===== src/rtl/jpeg_tx_pkg.sv =====
// Shared constants and state encoding for the JPEG frame transmit scheduler.
package jpeg_tx_pkg;

    localparam logic [7:0] MRK_FF    = 8'hFF;
    localparam logic [7:0] MRK_SOI   = 8'hD8;
    localparam logic [7:0] MRK_EOI   = 8'hD9;
    localparam logic [7:0] MRK_STUFF = 8'h00;

    typedef enum logic [2:0] {
        IDLE  = 3'd0,
        SOI0  = 3'd1,
        SOI1  = 3'd2,
        HDR   = 3'd3,
        DATA  = 3'd4,
        STUFF = 3'd5,
        EOI0  = 3'd6,
        EOI1  = 3'd7
    } tx_state_e;

endpackage


===== src/rtl/jpeg_frame_tx_sched.sv =====
// Frames an entropy-coded byte stream as SOI + header ROM + stuffed data + EOI
// and feeds it byte-by-byte to a UART through a single registered output slot.
module jpeg_frame_tx_sched
    import jpeg_tx_pkg::*;
#(
    parameter int HDR_LEN = 607,
    parameter int CNT_W   = 16,
    localparam int AW     = (HDR_LEN > 1) ? $clog2(HDR_LEN) : 1
) (
    input  logic             clk,
    input  logic             rst_n,
    input  logic             en,
    input  logic [7:0]       s_data,
    input  logic             s_valid,
    input  logic             s_last,
    output logic             s_ready,
    output logic [AW-1:0]    hdr_addr,
    input  logic [7:0]       hdr_data,
    output logic [7:0]       tx_data,
    output logic             tx_valid,
    input  logic             tx_ready,
    input  logic             abort,
    output logic             busy,
    output logic             frame_done,
    output logic [CNT_W-1:0] frame_cnt
);

    localparam logic [AW-1:0] HDR_LAST = AW'(HDR_LEN - 1);

    // Handshake: a byte moves on tx when tx_valid && tx_ready at a rising
    // edge; a stream byte is consumed when s_valid && s_ready at a rising edge.

    tx_state_e        state, state_d;
    logic [AW-1:0]    hdr_cnt, hdr_cnt_d;
    logic             to_eoi, to_eoi_d;
    logic             eoi_sent, eoi_sent_d;
    logic             done_d;
    logic [CNT_W-1:0] cnt_d;
    logic             load;
    logic [7:0]       load_byte;
    logic             slot_free;
    logic             s_ready_c;

    assign slot_free = !tx_valid || tx_ready;
    assign s_ready   = s_ready_c;
    assign hdr_addr  = hdr_cnt;
    assign busy      = (state != IDLE);

    always_comb begin
        state_d    = state;
        hdr_cnt_d  = hdr_cnt;
        to_eoi_d   = to_eoi;
        eoi_sent_d = eoi_sent;
        done_d     = 1'b0;
        cnt_d      = frame_cnt;
        load       = 1'b0;
        load_byte  = tx_data;
        s_ready_c  = 1'b0;
        case (state)
            IDLE: begin
                hdr_cnt_d  = '0;
                to_eoi_d   = 1'b0;
                eoi_sent_d = 1'b0;
                if (en && s_valid) state_d = SOI0;
            end
            SOI0: begin
                if (abort) begin
                    state_d = EOI0;
                end else if (slot_free) begin
                    load      = 1'b1;
                    load_byte = MRK_FF;
                    state_d   = SOI1;
                end
            end
            SOI1: begin
                if (abort) begin
                    state_d = EOI0;
                end else if (slot_free) begin
                    load      = 1'b1;
                    load_byte = MRK_SOI;
                    hdr_cnt_d = '0;
                    state_d   = HDR;
                end
            end
            HDR: begin
                if (abort) begin
                    state_d = EOI0;
                end else if (slot_free) begin
                    load      = 1'b1;
                    load_byte = hdr_data;
                    if (hdr_cnt == HDR_LAST) begin
                        hdr_cnt_d = '0;
                        state_d   = DATA;
                    end else begin
                        hdr_cnt_d = hdr_cnt + 1'b1;
                    end
                end
            end
            DATA: begin
                if (abort) begin
                    state_d = EOI0;
                end else begin
                    s_ready_c = slot_free;
                    if (s_valid && slot_free) begin
                        load      = 1'b1;
                        load_byte = s_data;
                        // A 0xFF data byte must be followed by 0x00 before anything else.
                        if (s_data == MRK_FF) begin
                            state_d  = STUFF;
                            to_eoi_d = s_last;
                        end else if (s_last) begin
                            state_d = EOI0;
                        end
                    end
                end
            end
            STUFF: begin
                if (slot_free) begin
                    load      = 1'b1;
                    load_byte = MRK_STUFF;
                    state_d   = (to_eoi || abort) ? EOI0 : DATA;
                end else if (abort) begin
                    to_eoi_d = 1'b1;
                end
            end
            EOI0: begin
                eoi_sent_d = 1'b0;
                if (slot_free) begin
                    load      = 1'b1;
                    load_byte = MRK_FF;
                    state_d   = EOI1;
                end
            end
            EOI1: begin
                // Stay here until the UART has actually taken the 0xD9.
                if (!eoi_sent) begin
                    if (slot_free) begin
                        load       = 1'b1;
                        load_byte  = MRK_EOI;
                        eoi_sent_d = 1'b1;
                    end
                end else if (tx_ready) begin
                    done_d  = 1'b1;
                    cnt_d   = frame_cnt + 1'b1;
                    state_d = IDLE;
                end
            end
            default: state_d = IDLE;
        endcase
    end

    always_ff @(posedge clk or negedge rst_n) begin
        if (!rst_n) begin
            state      <= IDLE;
            hdr_cnt    <= '0;
            to_eoi     <= 1'b0;
            eoi_sent   <= 1'b0;
            frame_done <= 1'b0;
            frame_cnt  <= '0;
            tx_valid   <= 1'b0;
            tx_data    <= 8'h00;
        end else begin
            state      <= state_d;
            hdr_cnt    <= hdr_cnt_d;
            to_eoi     <= to_eoi_d;
            eoi_sent   <= eoi_sent_d;
            frame_done <= done_d;
            frame_cnt  <= cnt_d;
            if (load) begin
                tx_valid <= 1'b1;
                tx_data  <= load_byte;
            end else if (tx_ready) begin
                tx_valid <= 1'b0;
            end
        end
    end

endmodule


===== config.mk =====
export PLATFORM = asap7
export DESIGN_NAME = jpeg_frame_tx_sched
export DESIGN_NICKNAME = d
export VERILOG_FILES = /design/src/rtl/jpeg_tx_pkg.sv /design/src/rtl/jpeg_frame_tx_sched.sv
export SDC_FILE = /design/constraint.sdc
export NUM_CORES = 1
export LEC_CHECK = 0
export BUFFER_PORTS_ARGS = -buffer_cell BUFx4_ASAP7_75t_R
export CORE_MARGIN = 1.5
export CORE_UTILIZATION = 35
export CORNER = BC
export CTS_CLUSTER_DIAMETER = 5
export DETAILED_ROUTE_END_ITERATION = 7
export GPL_TIMING_DRIVEN = 0
export PLACE_DENSITY = 0.69
export SLEW_MARGIN = 5
export SYNTH_ARGS = -nofsm -noshare
export SYNTH_HDL_FRONTEND = slang
export SYNTH_SLANG_ARGS = --single-unit
export TNS_END_PERCENT = 1

===== constraint.sdc =====
# times in ps, capacitances in fF
create_clock -name clk -period 290 [get_ports clk]
set_input_delay 14.5 -clock clk [delete_from_list [all_inputs] [get_ports clk]]
set_output_delay 14.5 -clock clk [all_outputs]
set_load 2 [all_outputs]

* After elaboration in Yosys (flattened, before gate mapping)
Index checks and enable logic that the tools add are counted.
** Storage, ports and cells
- Register bits after elaboration :: 41
- Latch bits :: 0
- Bits in writable memories :: 0
- Bits in read-only memories :: 0
- Input bits :: 23
- Output and inout bits :: 38
- Word-level logic and storage cells :: 119
- Memories kept :: 0
** Operators by class
- Add/sub/neg operators :: 2
- $mul :: 0
- Divide/modulo/power cells :: 0
- Magnitude comparators :: 0
- Equality and inequality tests :: 32
- Shift-type cells :: 0
- Mux-type cells :: 57
- Bitwise operators :: 0
- Reduce and logical (&&, ||, !) cells :: 20
** Operator list (count)
- $mux 8 :: 11
- $pmux 8 s7 :: 1
- $mux 10 :: 5
- $mux 3 :: 16
- $ne 2x2->1 const B :: 17
- $pmux 10 s3 :: 1
- $pmux 3 s8 :: 1
- $mux 1 :: 18
- $add 16x1->16 const B :: 1
- $ne 3x3->1 const B :: 5
- $eq 3x3->1 const B :: 4
- $reduce_and 12->1 :: 1
- $reduce_and 11->1 :: 1
- $add 10x1->10 const B :: 1
- $eq 10x10->1 const B :: 1
- $reduce_bool 3->1 :: 3
- $eq 8x8->1 const B :: 1
- $reduce_bool 7->1 :: 1
- $eq 3x2->1 const B :: 2
- $reduce_and 6->1 :: 1
- $reduce_and 5->1 :: 1
- $ne 4x4->1 const B :: 1
- $pmux 1 s4 :: 1
- $reduce_bool 2->1 :: 2
- other kinds (11) :: 14

* Logic depth before layout (Yosys ltp)
- Word-level depth :: 7
- Depth in mapped cells :: 7
- Gate-level depth less buffers :: 5

* Least setup slack after synthesis
No wires, ideal clock.
- Kind :: flip-flop to flip-flop
- Start point :: register state[2]
- End point :: register frame_cnt[15]
- Library setup time :: 15.3 ps
- Data arrival time :: 223.3 ps
- Required time :: 274.7 ps
- Slack :: 51.4 ps
- Stages on the path, launching flop included :: 7
- Path buffers :: 1
- Period minus slack after synthesis :: 238.6 ps
- Cell sequence :: DFFASRHQNx1 BUFx6f OR4x1 OR5x2 OR4x1 OR5x1 XNOR2x1
** Between the ends
- Cells in the longest elaborated chain, start to end :: 2
** RTL lines
- start, declared :: line jpeg_frame_tx_sched.sv:33 : tx_state_e state, state_d;
- start signal, assigned :: line jpeg_frame_tx_sched.sv:163 : state <= state_d;
- $eq 3x3->1 :: line jpeg_frame_tx_sched.sv:59 : case (state)
- $reduce_and 3->1 (no source line)
- end signal, assigned :: line jpeg_frame_tx_sched.sv:168 : frame_cnt <= cnt_d;
- end, declared :: line jpeg_frame_tx_sched.sv:25 : output logic [CNT_W-1:0] frame_cnt
No other way between the ends.
A chain may end at the register's enable or synchronous reset.

* Worst setup path in the final report
Ends and elaborated chain as after synthesis.

==> qor.txt <==
Reg area - 15.54 um2
Vias in the first global route - 2612
Worst-Margin Slew - 138.1 ps
Pin count of the biggest net entering global routing - 42
Clk_skew - 3.446 ps
Peak VDD IR - 0.008840 V
Final hold violations - 0
CTS H-tree lvls - 2
Die width - 13.21 um
Post-DRT Antenna Nets - 0
RSZ-0062 raised after global routing - no
First-pass GRT wire length - 1237 um
Total number of vias - 2825
Worst R2R Path Depth - 6
Syn Std Cell Area - 36.51 um2
Vias per std cell - 6.278
WL M2 - 297 um
Maximum capacitance violations - 0
Grt ovf - 0
TritonRoute pass-1 iters - 3
F_max - 3968 MHz
Ranking of synthesized cells by area - DFFASRHQNx1 (43%), XNOR2x2 (7.0%), AO21x1 (6.0%)
Critical path type - reg -> reg
Footprint of the multi-input gates - 18.02 um2
Iteration-0 DRC Markers - 67
CTS root buf - BUFx2
GRT Total Usage - 5.328%
Yosys reg bits - 41
WL M4 - 59 um
Row count - 37
TritonCTS clock tree - done
DP HPWL - 600.2 um
M3 WL post-DR - 364 um
# DRC - 0
Wire length per cell - 1.702 um
Setup TNS - 0 ps
Headroom to the max-slew limit - 56.84%
Area leader, netlist - DFFASRHQNx1
Core Area - 101.4 um2
Worst Setup End Kind - flip-flop
Status - completed
Worst setup SP type - flip-flop
ANT cells - 0
Synth cell types - 30
Nets@finish - 399
Initial Util - 36.00%
Ys flop type - DFFASRHQNx1
Power, Total - 1.123 mW
Tmin final - 252.0 ps
Clock Tree Buf Depth - 2
Area Overhead vs Synth - 29.79%
Post-synthesis cell count - 266
Min-Delay Path Depth - 4
Total CTS buffers - 5
Full die area - 174.6 um2
Pwr Density - 23700 nW/um2
Worst Path Arrival - 282 ps
Pleak - 24.75 nW
Hold Crit Class - in -> reg
Worst skew pair latency - 41 ps
FFs w/ async S/R, synth - 100.0%
IO Port Bufs - 60
Die height - 13.21 um
Avg Inst Size Synth - 0.1372 um2
Final Cycle Share - 86.90%
I/O Pins - 61
Ys Warns - 1
Routability cong. - 0.5408
Top cell type's share of synthesized area - 42.57%
Share of cells above drive strength 1 - 35.90%
CP required - 320 ps
Clock sink count - 41
Final setup viols - 0
Total wire length - 766 um
CTS clock-pin slew for the worst setup and hold paths - 27 ps
Fillers - 552
CP max FO - 7
Seq/Total Area, Yosys - 42.57%
Max Slew Vio Count - 0
layout make-up:
class	count	area share (%)
inverters	48	4.431
clock inverters	1	0.1846
plain buffers	10	1.692
repair buffers	63	13.38
tie cells	41	3.785
clock buffers	6	1.138
well taps	74	4.554
multi-input cells	166	38.03
flip-flops and latches	41	32.80
through the flow:
stage	hold slack (ps)	utilization (%)	instances	cell area [um2]	setup slack, ps
2_1_floorplan	-2.404	-	306	38.26	51.40
4_1_cts	0.3176	46.72	450	47.39	38.66
6_report	1.615	46.72	450	47.39	38.00
3_3_place_gp	28.64	45.89	440	46.54	42.61
5_1_grt	0.6856	46.72	450	47.39	32.83
3_5_place_dp	29.15	45.89	440	46.54	41.22
worst max-delay path, stage by stage (launching register included):
cell and delay [ps]:
DFFASRHQNx1 46, BUFx6f 18, OR4x1 36, OR5x2 50, OR4x1 40, OR5x1 40
XNOR2x1 10
cells by family after synthesis:
group                      after synthesis  share of synthesized area [%]
AOI/OAI and AO/OA                       63                          19.25
xor gates and xnor gates                18                          7.987
adders and majority gates                1                         0.3594
buffers and inverters                   58                          7.947
DFF                                     41                          42.57
other                                    1                         0.1198
and+or+nand+nor                         84                          21.77
timing repair:
| action | 4_1_cts | 5_1_grt |
|---|---|---|
| setup buffers | 0 | 0 |
| endpoints found under the hold margin | 42 | 0 |
| hold buffers | 3 | 0 |
| gates resized for setup | 0 | 0 |
final timing paths:
path | start | end | slack [ps]
max | state[2]$_DFFE_PN0P_ | frame_cnt[15]$_DFFE_PN0P_ | 38
min | s_data[0] | tx_data[0]$_DFFE_PN0P_ | 2
max reg2reg | state[2]$_DFFE_PN0P_ | frame_cnt[15]$_DFFE_PN0P_ | 38
min reg2reg | tx_data[0]$_DFFE_PN0P_ | tx_data[0]$_DFFE_PN0P_ | 39
max in group asynchronous | rst_n | frame_cnt[13]$_DFFE_PN0P_ | 238
min in group asynchronous | rst_n | tx_data[3]$_DFFE_PN0P_ | 22
sequential cells by signal, summed over array words and instances (netlist names):
register	count
to_eoi	1
eoi_sent	1
hdr_addr	10
tx_data	8
frame_done	1
frame_cnt	16
state	3
tx_valid	1
layer usage:
metal,part of all wire [%],vias to the layer above,track usage [%]
M4,7.7,46,1.434
M1,-,1078,-
M6,0,0,0
M5,5.7,0,2.417
M2,39,1539,12.06
M7,0,-,0
M3,48,162,10.18
placed cells by master, fill, tap and decap left out, drive strengths merged, types with 5 or more instances in the layout:
cell type,instances
OA21,8
OR4,10
INV,49
OR5,6
AND2,12
NOR2,12
AND3,5
BUF,79
XNOR2,18
AND4,9
AO21,25
OR2,8
NAND2,8
OA211,7
AOI21,6
DFFASRHQN,41
TIEHI,41
OR3,11
power by group:
group / total [mW] / internal [mW] / switching [mW] / leakage (nW)
combinational: 0.662 / 0.347 / 0.315 / 19.6
clock: 0.111 / 0.0412 / 0.0700 / 0.435
sequential: 0.350 / 0.292 / 0.0572 / 4.73
total: 1.12 / 0.681 / 0.442 / 24.8
Yosys cell counts, drive strengths merged, types with 4 or more instances:
cell type  number
AO21           25
OR5             6
OR3            11
OR2             8
OA21            8
NAND2           8
BUF            10
DFFASRHQN      41
AND3            5
OAI21           4
AND2           12
OR4            10
NOR2           12
INV            48
XNOR2          18
AND4            9
AOI21           6
OA211           7
OAI22           4
No activity file was read; power rests on OpenSTA's default activity.
